<file path="src/rtl/keys_pkg.sv">
// Shared types and helpers for the key front end.
package keys_pkg;

    // Per-channel hold tracking: released, held before the long threshold, held past it.
    typedef enum logic [1:0] {
        REL  = 2'd0,
        HELD = 2'd1,
        LONG = 2'd2
    } hold_state_e;

    // Counter width large enough to hold the largest of the three terminal counts.
    function automatic int unsigned clog2_max3(input int unsigned a,
                                               input int unsigned b,
                                               input int unsigned c);
        int unsigned m;
        m = a;
        if (b > m) m = b;
        if (c > m) m = c;
        return $clog2(m + 1);
    endfunction

endpackage

</file>
<file path="src/rtl/keys_debounce_ch.sv">
// One key channel: mask + 2-flop sync, debounce counter, press/release pulses,
// and the hold FSM producing long-press and auto-repeat pulses.
module keys_debounce_ch
    import keys_pkg::*;
#(
    parameter int unsigned STABLE_CNT = 100000,
    parameter int unsigned LONG_CNT   = 50000000,
    parameter int unsigned REPEAT_CNT = 10000000,
    parameter int unsigned ACTIVE_LOW = 1,
    parameter int unsigned REPEAT_EN  = 1,
    parameter int unsigned CNT_W      = 26
) (
    input  logic clk,
    input  logic reset,
    input  logic key_raw_i,
    input  logic key_mask_i,
    output logic key_level_o,
    output logic press_pulse_o,
    output logic release_pulse_o,
    output logic long_pulse_o,
    output logic repeat_pulse_o
);

    localparam logic REL_LVL = (ACTIVE_LOW != 0) ? 1'b1 : 1'b0;
    localparam logic REP_ON  = (REPEAT_EN != 0) ? 1'b1 : 1'b0;
    localparam logic [CNT_W-1:0] STABLE_TERM = CNT_W'(STABLE_CNT - 1);
    localparam logic [CNT_W-1:0] LONG_TERM   = CNT_W'(LONG_CNT - 1);
    localparam logic [CNT_W-1:0] REPEAT_TERM = CNT_W'(REPEAT_CNT - 1);

    logic             sync1_q, sync2_q;
    logic             pressed_s;
    logic             level_q, level_d;
    logic [CNT_W-1:0] dcnt_q, dcnt_d;
    logic             commit;
    logic             press_q, rel_q;
    hold_state_e      state_q;
    logic [CNT_W-1:0] hcnt_q;
    logic             long_q, rep_q;

    // Two-flop synchroniser; masking ahead of it makes a cleared mask look
    // exactly like a raw release, with the full sync + debounce latency.
    always_ff @(posedge clk) begin
        if (reset) begin
            sync1_q <= REL_LVL;
            sync2_q <= REL_LVL;
        end else begin
            sync1_q <= key_mask_i ? key_raw_i : REL_LVL;
            sync2_q <= sync1_q;
        end
    end

    // Normalise to 1 = pressed.
    always_comb begin
        pressed_s = sync2_q ^ REL_LVL;
    end

    // Debounce next-state: count consecutive disagreeing cycles, commit at the terminal count.
    always_comb begin
        level_d = level_q;
        dcnt_d  = '0;
        commit  = 1'b0;
        if (pressed_s != level_q) begin
            if (dcnt_q == STABLE_TERM) begin
                commit  = 1'b1;
                level_d = pressed_s;
            end else begin
                dcnt_d = dcnt_q + 1'b1;
            end
        end
    end

    // Debounced level and the edge pulses, registered together so they coincide.
    always_ff @(posedge clk) begin
        if (reset) begin
            level_q <= 1'b0;
            dcnt_q  <= '0;
            press_q <= 1'b0;
            rel_q   <= 1'b0;
        end else begin
            level_q <= level_d;
            dcnt_q  <= dcnt_d;
            press_q <= commit & pressed_s;
            rel_q   <= commit & ~pressed_s;
        end
    end

    // Hold FSM; a release commit takes priority over a coincident long/repeat expiry.
    always_ff @(posedge clk) begin
        if (reset) begin
            state_q <= REL;
            hcnt_q  <= '0;
            long_q  <= 1'b0;
            rep_q   <= 1'b0;
        end else begin
            long_q <= 1'b0;
            rep_q  <= 1'b0;
            case (state_q)
                REL: begin
                    hcnt_q <= '0;
                    if (commit && pressed_s) state_q <= HELD;
                end
                HELD: begin
                    if (commit) begin
                        state_q <= REL;
                        hcnt_q  <= '0;
                    end else if (hcnt_q == LONG_TERM) begin
                        state_q <= LONG;
                        long_q  <= 1'b1;
                        hcnt_q  <= '0;
                    end else begin
                        hcnt_q <= hcnt_q + 1'b1;
                    end
                end
                LONG: begin
                    if (commit) begin
                        state_q <= REL;
                        hcnt_q  <= '0;
                    end else if (hcnt_q == REPEAT_TERM) begin
                        rep_q  <= REP_ON;
                        hcnt_q <= '0;
                    end else begin
                        hcnt_q <= hcnt_q + 1'b1;
                    end
                end
                default: begin
                    state_q <= REL;
                    hcnt_q  <= '0;
                end
            endcase
        end
    end

    always_comb begin
        key_level_o     = level_q;
        press_pulse_o   = press_q;
        release_pulse_o = rel_q;
        long_pulse_o    = long_q;
        repeat_pulse_o  = rep_q;
    end

endmodule

</file>
<file path="src/rtl/keys_debounce_array.sv">
// N-channel key front end: one independent debounce/hold channel per key,
// plus a registered "any key pressed" flag.
module keys_debounce_array
    import keys_pkg::*;
#(
    parameter int unsigned NUM_KEYS   = 5,
    parameter int unsigned STABLE_CNT = 100000,
    parameter int unsigned LONG_CNT   = 50000000,
    parameter int unsigned REPEAT_CNT = 10000000,
    parameter int unsigned ACTIVE_LOW = 1,
    parameter int unsigned REPEAT_EN  = 1
) (
    input  logic                clk,
    input  logic                reset,
    input  logic [NUM_KEYS-1:0] key_raw,
    input  logic [NUM_KEYS-1:0] key_mask,
    output logic [NUM_KEYS-1:0] key_level,
    output logic [NUM_KEYS-1:0] press_pulse,
    output logic [NUM_KEYS-1:0] release_pulse,
    output logic [NUM_KEYS-1:0] long_pulse,
    output logic [NUM_KEYS-1:0] repeat_pulse,
    output logic                any_pressed
);

    localparam int unsigned CNT_W = clog2_max3(STABLE_CNT, LONG_CNT, REPEAT_CNT);

    logic any_q;

    for (genvar g = 0; g < NUM_KEYS; g++) begin : g_ch
        keys_debounce_ch #(
            .STABLE_CNT (STABLE_CNT),
            .LONG_CNT   (LONG_CNT),
            .REPEAT_CNT (REPEAT_CNT),
            .ACTIVE_LOW (ACTIVE_LOW),
            .REPEAT_EN  (REPEAT_EN),
            .CNT_W      (CNT_W)
        ) u_ch (
            .clk             (clk),
            .reset           (reset),
            .key_raw_i       (key_raw[g]),
            .key_mask_i      (key_mask[g]),
            .key_level_o     (key_level[g]),
            .press_pulse_o   (press_pulse[g]),
            .release_pulse_o (release_pulse[g]),
            .long_pulse_o    (long_pulse[g]),
            .repeat_pulse_o  (repeat_pulse[g])
        );
    end

    // Registered OR of the debounced levels (one cycle behind key_level).
    always_ff @(posedge clk) begin
        if (reset) any_q <= 1'b0;
        else       any_q <= |key_level;
    end

    always_comb begin
        any_pressed = any_q;
    end

endmodule

</file>
<file path="config.mk">
export PLATFORM = asap7
export DESIGN_NAME = keys_debounce_array
export DESIGN_NICKNAME = d
export VERILOG_FILES = /design/src/rtl/keys_pkg.sv /design/src/rtl/keys_debounce_ch.sv /design/src/rtl/keys_debounce_array.sv
export SDC_FILE = /design/constraint.sdc
export NUM_CORES = 1
export LEC_CHECK = 0
export BUFFER_PORTS_ARGS = -buffer_cell BUFx2_ASAP7_75t_R
export CAP_MARGIN = 20
export CORE_UTILIZATION = 39
export CORNER = TC
export DETAILED_ROUTE_END_ITERATION = 10
export GPL_ROUTABILITY_DRIVEN = 0
export HOLD_SLACK_MARGIN = 8.0
export REMOVE_ABC_BUFFERS = 1
export SYNTH_ARGS = -nofsm -noshare
export SYNTH_HDL_FRONTEND = slang
export SYNTH_SLANG_ARGS = --single-unit
</file>
<file path="constraint.sdc">
# times in ps, capacitances in fF
create_clock -name clk -period 480 [get_ports clk]
set_clock_uncertainty 5 [all_clocks]
set_input_delay 48 -clock clk [delete_from_list [all_inputs] [get_ports clk]]
set_output_delay 48 -clock clk [all_outputs]
set_load 10 [all_outputs]
</file>
[Yosys cells after proc, flatten, opt, wreduce, memory -nomap -nowiden]
Index checks and enable logic that the tools add are counted.
Operators by class
  multiplexer cells: 70
  bitwise logic cells: 35
  add/sub/neg operators: 10
  equality and inequality tests: 45
  reductions and logical operators: 41
Operators with widths (number)
  $mux 26: 20
  $add 26x1->26 const B: 10
  $pmux 26 s2: 5
  $eq 26x17->1 const B: 5
  $eq 26x24->1 const B: 5
  $eq 26x26->1 const B: 5
  $reduce_or 3->1: 15
  $mux 2: 20
  $pmux 2 s3: 5
  $not 1->1: 25
  $mux 1: 20
  $ne 2x1->1 const B: 10
  $ne 3x1->1 const B: 5
  $reduce_and 3->1: 5
  $and 1x1->1: 10
  $eq 2x1->1 const B: 5
  $eq 2x2->1 const B: 5
  $logic_not 2->1: 5
  $reduce_and 2->1: 5
  $reduce_or 2->1: 5
  $logic_and 1x1->1: 5
  $ne 1x1->1: 5
  $reduce_or 5->1: 1
Word-level totals
  output and inout bits: 26
  register bits after elaboration: 306

[Depth between registers and ports, before layout]
Gate-level depths: netlist of run 1.
  depth in word-level cells: 6
  gate-level depth with buffers: 9
  mapped depth without buffers: 6

[Modules after synthesis]
From an unflattened synthesis of run 1, not the netlist that was laid out.
Unflattened totals
  cell total of the unflattened synthesis: 1477
  area, all modules: 198.288 sq um
Modules (own cells, without submodules)
  keys_debounce_ch at g_ch[0].u_ch ...: cells an instance 291, seq. area each 17.788 sq um, area each 39.235 sq um, times used 4
  keys_debounce_ch at g_ch[4].u_ch: cells an instance 308, seq. area each 17.788 sq um, area each 40.766 sq um, times used 1
  keys_debounce_array: cells an instance 5, seq. area each 0.292 sq um, area each 0.583 sq um, times used 1

[Worst setup path before layout of run 1]
Ideal clock, no wire load.
  path type: reg-to-reg
  start point: register g_ch[0].u_ch.dcnt_q[0]
  end point: register g_ch[0].u_ch.dcnt_q[25]
  stages on the path, launching flop included: 8
  arrival time: 357.5 ps
  path slack: 100.2 ps
  data required time: 457.7 ps
  clock period less this slack: 379.8 ps
  path through: DFFHQNx1 -> OR5x1 -> OR4x1 -> BUFx2 -> OR4x1 -> OR5x1 -> XOR2x2 -> AND2x2
Between the ends
  cells in the longest elaborated chain, start to end: 2
  elaborated cells between the ends (all ways): 3
  classes of those cells: 1 x add/sub; 1 x eq/ne; 1 x reduce/logical
Ends and longest elaborated chain
  start: declaration: line keys_debounce_ch.sv:33  | logic [CNT_W-1:0] dcnt_q, dcnt_d;
  start signal: assignment: line keys_debounce_ch.sv:81  | dcnt_q <= dcnt_d;
  parallel branches: the longest is 2 deep, another holds $add 26x1->26
Several ways; the timed one is not identified.
A chain may end at the register's enable or synchronous reset.

[Final worst setup path of run 1]
  start point: register g_ch[1].u_ch.dcnt_q[0]
  end point: register g_ch[1].u_ch.dcnt_q[23]
Between the ends
  cells in the longest elaborated chain, start to end: 2
  elaborated cells between the ends (all ways): 3
  classes of those cells: 1 x add/sub; 1 x eq/ne; 1 x reduce/logical
Ends and longest elaborated chain (line)
  start: declaration: keys_debounce_ch.sv:33
  start signal: assignment: keys_debounce_ch.sv:81
  parallel branches: the longest is 2 deep, another holds $add 26x1->26
Several ways; the timed one is not identified.

==> results.sh, run 1 <==
export IMPL_status="finished, final reports clean"
export IMPL_ys_warn_count=1
export IMPL_end_kind="flop"
export IMPL_grt_first_pass_wirelength_um=5240
export IMPL_groute_layer_m3_usage=0.122
export IMPL_ios=38
export IMPL_synth_main_ff_cell="DFFHQNx1"
export IMPL_seq_area_um2=89.2
export IMPL_htreeDepth=1
export IMPL_n_antenna_cell=0
export IMPL_grt_total_usage=0.0613
export IMPL_holdBufCountCts=21
export IMPL_ant_nets=0
export IMPL_drt_vias_per_instance=7.38
export IMPL_worstPathRequired_ps=551
export IMPL_worstPathMaxFanout=10
export IMPL_slew_headroom=0.427
export IMPL_clockBufferDepth=3
export IMPL_fin_crit_sh=0.843
export IMPL_drive_gt1_frac=0.213
export IMPL_synth_compound_area_frac=0.0631
export IMPL_ys_types=29
export IMPL_finalSetupViolations=0
export IMPL_synth_xor_area_frac=0.0499
export IMPL_start_util=0.394
export IMPL_nets=1509
export IMPL_dp_cells=1622
export IMPL_clkLatencyLatePin_ps=92
export IMPL_cts_resized=0
export IMPL_synthAdderAreaFrac=0
export IMPL_ys_seq_area_frac=0.448
export IMPL_synth_cell_area_um2=199
export IMPL_grt_pass1_vias=11600
export IMPL_m4_usage=0.0126
export IMPL_fin_cells=1674
export IMPL_dr_pass1_iters=4
export IMPL_wl_per_cell_um=1.87
export IMPL_fin_crit_ps=405
export IMPL_pre_cts_ws_ps=73.6
export IMPL_multi_input_area_um2=100
export IMPL_cts_inserted_buffers=18
export IMPL_hp_class="input pin to flop"
export IMPL_die_height_um=24.6
export IMPL_max_freq_mhz=2470
export IMPL_final_cell_mix="306 x DFFHQNx1, 199 x AND3x1, 167 x NAND2x1"
export IMPL_grt_max_degree=27
export IMPL_path_clk_slew_ps=18
export IMPL_fin_ws_ps=75.4
export IMPL_cts_tree="done"
export IMPL_use_m2=0.154
export IMPL_drv_cap=0
export IMPL_synth_seq_cells=306
export IMPL_num_rows=83
export IMPL_final_common_cell="DFFHQNx1"
export IMPL_area_delta_synth_final_pct=5.71
export IMPL_fillerInstances=2416
export IMPL_drc=0
export IMPL_die_area_um2=605
export IMPL_io_buffers=37
export IMPL_power_density_nw_per_um2=6260
export IMPL_cp_start_kind="flop"
export IMPL_busiest_layer="M2"
export IMPL_wl_um=3140
export IMPL_overflow=0
export IMPL_ir_worst_vdd_uv=2730
export IMPL_synthArstFlopShare=0
export IMPL_syn_inst=1486
export IMPL_rsz0062_at_grt="false"
export IMPL_final_max_slew_viol_count=0
export IMPL_setup_tns_final_ps=0
export IMPL_die_w_um=24.6
export IMPL_avgSynthCellArea_um2=0.134
export IMPL_critPathKind="flop to flop"
export IMPL_power_leakage_nw=194
export IMPL_cts_setup_buffers=0
export IMPL_tightestPinTransition_ps=183
export IMPL_clockRootBuffer="BUFx8"
export IMPL_cts_sinks=306
export IMPL_cp_arrival_ps=476
export IMPL_core_area_um2=505
export IMPL_dp_hpwl_um=2190
export IMPL_drt_iter0_markers=221
export IMPL_final_hold_violation_count=0
export IMPL_synth_simple_area_share=0.391
export IMPL_vias=12400
export IMPL_synth_comb_area_leader="simple AND/OR/NAND/NOR gates"
[sequential cells by signal, indices dropped and copies added, names as in the netlist]
signal and count:
g_ch.u_ch.press_pulse_o 5, g_ch.u_ch.hcnt_q 130, g_ch.u_ch.release_pulse_o 5, g_ch.u_ch.repeat_pulse_o 5, any_pressed 1, g_ch.u_ch.sync1_q 5
g_ch.u_ch.dcnt_q 130, g_ch.u_ch.sync2_q 5, g_ch.u_ch.key_level_o 5, g_ch.u_ch.state_q 10, g_ch.u_ch.long_pulse_o 5
[where the power goes]
group          internal, W  switching (W)
sequential        0.000757     0.00000107
clock             0.000287       0.000261
combinational   0.00000589     0.00000682
[metrics by stage]
stage	hold WS, ps	util	area [um^2]	total power [W]
3_5_place_dp	41.1	0.400	202	0.000794
5_1_grt	13.1	0.417	210	0.00135
6_report	16.7	0.417	210	0.00132
2_1_floorplan	40.7	-	194	0.000790
4_1_cts	13.0	0.417	210	0.00133
3_3_place_gp	41.0	0.400	202	0.000794
[path summary, 6_finish.rpt]
kind,from,slack [ps],to,cells past startpoint
min,key_mask[0],17,g_ch[0].u_ch.sync1_q,5
max,g_ch[1].u_ch.dcnt_q[0],75,g_ch[1].u_ch.dcnt_q[23],6
min reg2reg,g_ch[2].u_ch.sync1_q,33,g_ch[2].u_ch.sync2_q,1
max reg2reg,g_ch[1].u_ch.dcnt_q[0],75,g_ch[1].u_ch.dcnt_q[23],6
[synth_stat cells (53+ instances only)]
library cell,n,area [um^2]
AND2x2,65,5.69
AND3x1,199,17.4
AND4x1,65,6.63
BUFx2,68,4.96
DFFHQNx1,306,89.2
INVx1,94,4.11
NAND2x1,167,14.6
OAI21x1,57,6.65
OR2x2,69,6.04
OR3x1,116,10.1
OR4x1,65,6.63
XOR2x2,53,8.50
[layout make-up]
| cell class | instances | area share |
|---|---|---|
| multi-input combinational | 1013 | 0.477 |
| sequential | 306 | 0.424 |
| clock buffer | 29 | 0.0317 |
| tap | 166 | 0.0230 |
| timing repair buffer | 64 | 0.0229 |
| inverter | 94 | 0.0195 |
| clock inverter | 2 | 0.00215 |
[cell families after synthesis]
group,after synthesis
and+or+nand+nor,842
DFF,306
xor gates and xnor gates,62
AOI/OAI and AO/OA,109
buffers and inverters,167
[worst max-delay path, stage by stage (launching register included)]
cell	delay (ps)
DFFHQNx1	71
OR5x1	67
OR5x1	82
OR4x1	65
OR4x1	52
OR3x1	34
AOI21x1	12
[per-layer routing]
layer	up-vias	wire [um]
M6	0	0
M3	322	1490
M7	-	0
M1	5207	-
M2	6785	1440
M5	0	55
M4	43	155
No activity file was read; power rests on OpenSTA's default activity.
==> run 2: changes to the inputs <==
==> constraint.sdc (replaced) <==
# times in ps, capacitances in fF
create_clock -name clk -period 329 [get_ports clk]
set_clock_uncertainty 5 [all_clocks]
set_input_delay 32.9 -clock clk [delete_from_list [all_inputs] [get_ports clk]]
set_output_delay 32.9 -clock clk [all_outputs]
set_load 10 [all_outputs]
==> results.sh, run 2 (same netlist as run 1, synthesis figures left out) <==
export IMPL_start_util=0.394
export IMPL_die_height_um=24.6
export IMPL_cp_buffers_inverters=1
export IMPL_overflow=0
export IMPL_vias=13400
export IMPL_final_hold_violation_count=0
export IMPL_fin_crit_sh=1.03
export IMPL_cp_arrival_ps=410
export IMPL_end_kind="flop"
export IMPL_power_switching_w=0.000405
export IMPL_path_cells="OR5x1 > OR4x1 > OR5x1 > OR4x1 > BUFx3 > OAI21x1 > AOI21x1"
export IMPL_max_freq_mhz=2960
export IMPL_fin_ws_ps=-9.07
export IMPL_num_rows=83
export IMPL_final_common_cell="DFFHQNx1"
export IMPL_cp_start_kind="flop"
export IMPL_wl_per_cell_um=1.80
export IMPL_reg_largest_list="g_ch.u_ch.dcnt_q (130), g_ch.u_ch.hcnt_q (130), g_ch.u_ch.state_q (10)"
export IMPL_fin_crit_ps=338
export IMPL_rr_worst_depth=7
export IMPL_cts_tree="done"
export IMPL_p_clk_frac=0.429
export IMPL_hold_ws_ps=10.8
export IMPL_drive_gt1_frac=0.317
export IMPL_p_comb_frac=0.011
export IMPL_hp_class="input pin to flop"
export IMPL_clkLatencyLatePin_ps=89
export IMPL_worstPathRequired_ps=401
export IMPL_critical_path_startpoint="g_ch[2].u_ch.dcnt_q[3]"
export IMPL_die_w_um=24.6
export IMPL_status="complete, but fails checks"
export IMPL_power_leakage_nw=244
export IMPL_critPathKind="flop to flop"
export IMPL_seq_area_um2=89.2
export IMPL_dp_cells=1821
export IMPL_fin_util=0.460
export IMPL_nets=1730
export IMPL_drt_iter0_markers=293
export IMPL_p_int_w=0.00157
export IMPL_final_cell_mix="305 x DFFHQNx1, 208 x BUFx3, 198 x AND3x1"
export IMPL_clockBufferDepth=3
export IMPL_ir_worst_vdd_uv=3720
export IMPL_rr_startpoint="g_ch[2].u_ch.dcnt_q[3]"
export IMPL_cp_slowest_stage_delay_ps=64
export IMPL_power_density_nw_per_um2=8500
export IMPL_clockRootBuffer="BUFx8"
export IMPL_path_delay_family="simple AND/OR/NAND/NOR gates"
export IMPL_worstPathMaxFanout=6
export IMPL_final_max_slew_viol_count=0
export IMPL_die_area_um2=605
export IMPL_tightestPinTransition_ps=89.6
export IMPL_area_delta_synth_final_pct=16.6
export IMPL_fillerInstances=2476
export IMPL_cts_sinks=306
export IMPL_hold_start="key_mask[4]"
export IMPL_grt_pass1_vias=12600
export IMPL_hold_depth=5
export IMPL_cts_inserted_buffers=18
export IMPL_power_frac_seq=0.560
export IMPL_ios=38
export IMPL_core_area_um2=505
export IMPL_ant_nets=0
export IMPL_wl_um=3410
export IMPL_multi_input_area_um2=101
export IMPL_finalSetupViolations=28
export IMPL_path_depth=7
export IMPL_violations="setup timing"
export IMPL_path_clk_slew_ps=17
export IMPL_grt_first_pass_wirelength_um=5630
export IMPL_grt_total_usage=0.0662
export IMPL_rsz0062_at_grt="true"
export IMPL_slowest_stage="OR5x1"
export IMPL_grt_max_degree=27
export IMPL_htreeDepth=1
export IMPL_fin_cells=1896
export IMPL_drc=0
export IMPL_drv_cap=0
export IMPL_swShare=0.206
export IMPL_r2r_slack_ps=-9
export IMPL_drt_vias_per_instance=7.07
export IMPL_dr_pass1_iters=4
export IMPL_slew_headroom=0.720
export IMPL_n_antenna_cell=0
export IMPL_io_buffers=37
export IMPL_dp_hpwl_um=2430
run 2: cell types whose count changed in the layout (fill, tap and decap cells not counted), moves of 2 or more:
cell,change
BUFx2,+2
OR3x1,-2
CKINVDCx5p33,+2
OR3x2,+2
BUFx3,+203
BUFx6f,+12
AND2x4,+8
INVx3,+2
AND2x2,-8
BUFx4f,-3
run 2: final timing paths:
kind | to
setup reg to reg | g_ch[2].u_ch.dcnt_q[24]
hold reg to reg | g_ch[2].u_ch.sync2_q
setup / recovery | g_ch[2].u_ch.dcnt_q[24]
hold / removal | g_ch[4].u_ch.sync1_q
run 2: power by group through the flow:
stage	Sequential, W	Clock, W	Combinational (W)
finish	0.00110	0.000846	0.0000217
global route	0.00110	0.000894	0.0000231
CTS	0.00111	0.000864	0.0000219
detailed placement	0.00114	0	0.0000171
global placement	0.00114	0	0.0000171
floorplan	0.00114	0	0.00000847
run 2: metal layers:
metal	track usage	vias up	routed length, um	share of wire
M1	-	5653	-	-
M2	0.165	7356	1530	0.45
M3	0.134	345	1660	0.49
M4	0.0116	45	156	0.046
M5	0.0103	0	63	0.018
M6	0	0	0	0
M7	0	-	0	0
run 2: stage by stage:
| step | setup TNS (ps) | total power (W) | worst slack, ps | instance area, um^2 |
|---|---|---|---|---|
| after floorplan | -1635 | 0.00115 | -55.3 | 194 |
| after global placement | -25.7 | 0.00116 | -6.80 | 220 |
| after detailed placement | -61.7 | 0.00116 | -9.09 | 220 |
| after CTS | -74.4 | 0.00199 | -11.8 | 230 |
| after global routing | -382 | 0.00202 | -20.3 | 232 |
| final | -76.2 | 0.00197 | -9.07 | 232 |
run 2: worst register-to-register path: cells and delay by family, from the launching register on:
kind,cells,stage delay [ps]
AO/OA/AOI/OAI,2,26
buffers and inverters,1,26
AND/OR/NAND/NOR,4,217
flip-flops,1,53
run 2: area by class of cell:
type | count | share of cell area
multi-input combinational | 1015 | 0.436
tap | 166 | 0.0209
inverter | 94 | 0.0177
timing repair buffer | 283 | 0.106
clock buffer | 26 | 0.0298
sequential | 306 | 0.384
clock inverter | 6 | 0.00521
run 2: repair_timing:
action	4_1_cts	5_1_grt
cloned	2	1
setup buffers	1	14
hold endpoints to repair	27	0
hold buffers	25	0
gates resized for setup	10	10
endpoints found under the setup margin	40	59
pin swaps	29	27
==> run 3: changes to the inputs <==
--- a/config.mk
+++ b/config.mk
@@ -7,11 +7,12 @@
 export LEC_CHECK = 0
 export BUFFER_PORTS_ARGS = -buffer_cell BUFx2_ASAP7_75t_R
 export CAP_MARGIN = 20
-export CORE_UTILIZATION = 39
+export CORE_UTILIZATION = 56
 export CORNER = TC
 export DETAILED_ROUTE_END_ITERATION = 10
 export GPL_ROUTABILITY_DRIVEN = 0
 export HOLD_SLACK_MARGIN = 8.0
+export PLACE_DENSITY = 0.78
 export REMOVE_ABC_BUFFERS = 1
 export SYNTH_ARGS = -nofsm -noshare
 export SYNTH_HDL_FRONTEND = slang
==> results.sh, run 3 (same netlist as run 1, synthesis figures left out) <==
export IMPL_drive_gt1_frac=0.331
export IMPL_dr_pass1_iters=4
export IMPL_vias=13700
export IMPL_drt_iter0_markers=289
export IMPL_swShare=0.195
export IMPL_p_clk_frac=0.461
export IMPL_clockBufferDepth=3
export IMPL_fin_crit_sh=1.01
export IMPL_rsz0062_at_grt="true"
export IMPL_drv_cap=0
export IMPL_cts_sinks=306
export IMPL_final_max_slew_viol_count=0
export IMPL_final_common_cell="DFFHQNx1"
export IMPL_ant_nets=0
export IMPL_fin_cells=1907
export IMPL_n_antenna_cell=0
export IMPL_hp_class="input pin to flop"
export IMPL_ir_worst_vdd_uv=2600
export IMPL_critPathKind="flop to flop"
export IMPL_overflow=0
export IMPL_power_leakage_nw=244
export IMPL_grt_first_pass_wirelength_um=5500
export IMPL_htreeDepth=2
export IMPL_cp_start_kind="flop"
export IMPL_cp_arrival_ps=415
export IMPL_drt_vias_per_instance=7.20
export IMPL_path_clk_slew_ps=15
export IMPL_power_density_nw_per_um2=9010
export IMPL_grt_total_usage=0.0900
export IMPL_grt_pass1_vias=13000
export IMPL_die_height_um=20.9
export IMPL_start_util=0.569
export IMPL_drc=0
export IMPL_worstPathRequired_ps=412
export IMPL_dp_cells=1776
export IMPL_p_int_w=0.00169
export IMPL_max_freq_mhz=3020
export IMPL_drt_m2_wl_um=1340
export IMPL_io_buffers=37
export IMPL_slew_headroom=0.706
export IMPL_core_area_um2=350
export IMPL_violations="setup timing"
export IMPL_final_cell_mix="306 x DFFHQNx1, 201 x BUFx3, 199 x AND3x1"
export IMPL_pre_cts_ws_ps=-14.3
export IMPL_fin_ws_ps=-2.55
export IMPL_ios=38
export IMPL_p_comb_frac=0.011
export IMPL_worstPathMaxFanout=5
export IMPL_power_frac_seq=0.528
export IMPL_end_kind="flop"
export IMPL_die_w_um=20.9
export IMPL_cp_slowest_stage_delay_ps=66
export IMPL_num_rows=69
export IMPL_cts_inserted_buffers=38
export IMPL_dp_hpwl_um=2260
export IMPL_crit_top_cell="OR4x1"
export IMPL_die_area_um2=435
export IMPL_nets=1753
export IMPL_reg_largest_list="g_ch.u_ch.dcnt_q (130), g_ch.u_ch.hcnt_q (130), g_ch.u_ch.state_q (10)"
export IMPL_clkLatencyLatePin_ps=99
export IMPL_final_hold_violation_count=0
export IMPL_cts_tree="done"
export IMPL_wl_um=3250
export IMPL_finalSetupViolations=3
export IMPL_wl_per_cell_um=1.70
export IMPL_wl_m4_um=224
export IMPL_grt_max_degree=36
export IMPL_path_cells="OR5x1 > OR4x1 > OR5x2 > OR4x1 > BUFx3 > OAI21x1 > AOI21x1"
export IMPL_power_switching_w=0.000410
export IMPL_slowest_stage="OR5x2"
export IMPL_area_delta_synth_final_pct=17.0
export IMPL_m3WireLength_um=1620
export IMPL_fin_crit_ps=332
export IMPL_tightestPinTransition_ps=94.2
export IMPL_clockRootBuffer="BUFx4"
export IMPL_status="complete, but fails checks"
## run 3: cell types whose count changed in the layout (fill, tap and decap cells not counted), moves of 2 or more
cell | before | now
BUFx8 | 3 | 33
BUFx16f | 16 | 0
BUFx4 | 0 | 5
AND2x2 | 57 | 65
CKINVDCx5p33 | 2 | 0
BUFx2 | 65 | 81
BUFx3 | 208 | 201
AND2x4 | 9 | 1
BUFx4f | 0 | 12
## run 3: cell type report
class	count	area, um^2
Timing Repair Buffer	286	24.7
Inverter	94	4.11
Tap cell	138	4.02
Sequential cell	306	89.2
Fill cell	1705	117
Clock inverter	4	0.292
Clock buffer	64	9.96
Multi-Input combinational cell	1015	101
## run 3: final timing paths
check	depth (start not counted)	slack, ps	from	end
min reg2reg	1	39	g_ch[0].u_ch.sync1_q	g_ch[0].u_ch.sync2_q
max reg2reg	7	-3	g_ch[2].u_ch.dcnt_q[3]	g_ch[2].u_ch.dcnt_q[24]
min	5	12	reset	g_ch[0].u_ch.release_pulse_o
max	7	-3	g_ch[2].u_ch.dcnt_q[3]	g_ch[2].u_ch.dcnt_q[24]
## run 3: what timing repair did
item | in CTS | in global routing
setup endpoints to repair | 28 | 42
hold endpoints to repair | 39 | 0
gates cloned | 1 | 2
gates resized for setup | 1 | 4
setup buffers | 9 | 16
pin swaps | 9 | 26
hold buffers | 35 | 0
## run 3: worst max-delay path, delay by kind of cell (launching register included)
family	cells	cell delay, ps
simple gates	4	214
flops	1	52
compound gates	2	25
buf+inv	1	26
## run 3: power by group through the flow
stage                     combinational, W  clock, W  sequential, W
final                            0.0000233  0.000968        0.00111
after global routing             0.0000245   0.00102        0.00111
after CTS                        0.0000226  0.000977        0.00111
after detailed placement         0.0000160         0        0.00114
after global placement           0.0000160         0        0.00114
after floorplan                 0.00000847         0        0.00114
## run 3: per-layer routing
layer,vias up,GRT usage,part of all wire
M1,5715,-,-
M2,7414,0.214,0.41
M3,529,0.186,0.50
M4,72,0.0183,0.069
M5,0,0.0187,0.021
M6,0,0,0
M7,-,0,0
## run 3: per-stage QoR
stage	area [um^2]	util	hold slack [ps]	power, W	TNS, ps
after floorplan	194	-	36.2	0.00115	-1635
after global routing	233	0.665	8.42	0.00215	-43.1
final	233	0.665	11.9	0.00210	-4.50
after detailed placement	217	0.621	41.3	0.00116	-108
after global placement	217	0.621	40.9	0.00116	-54.1
after CTS	231	0.661	8.16	0.00211	-1.12
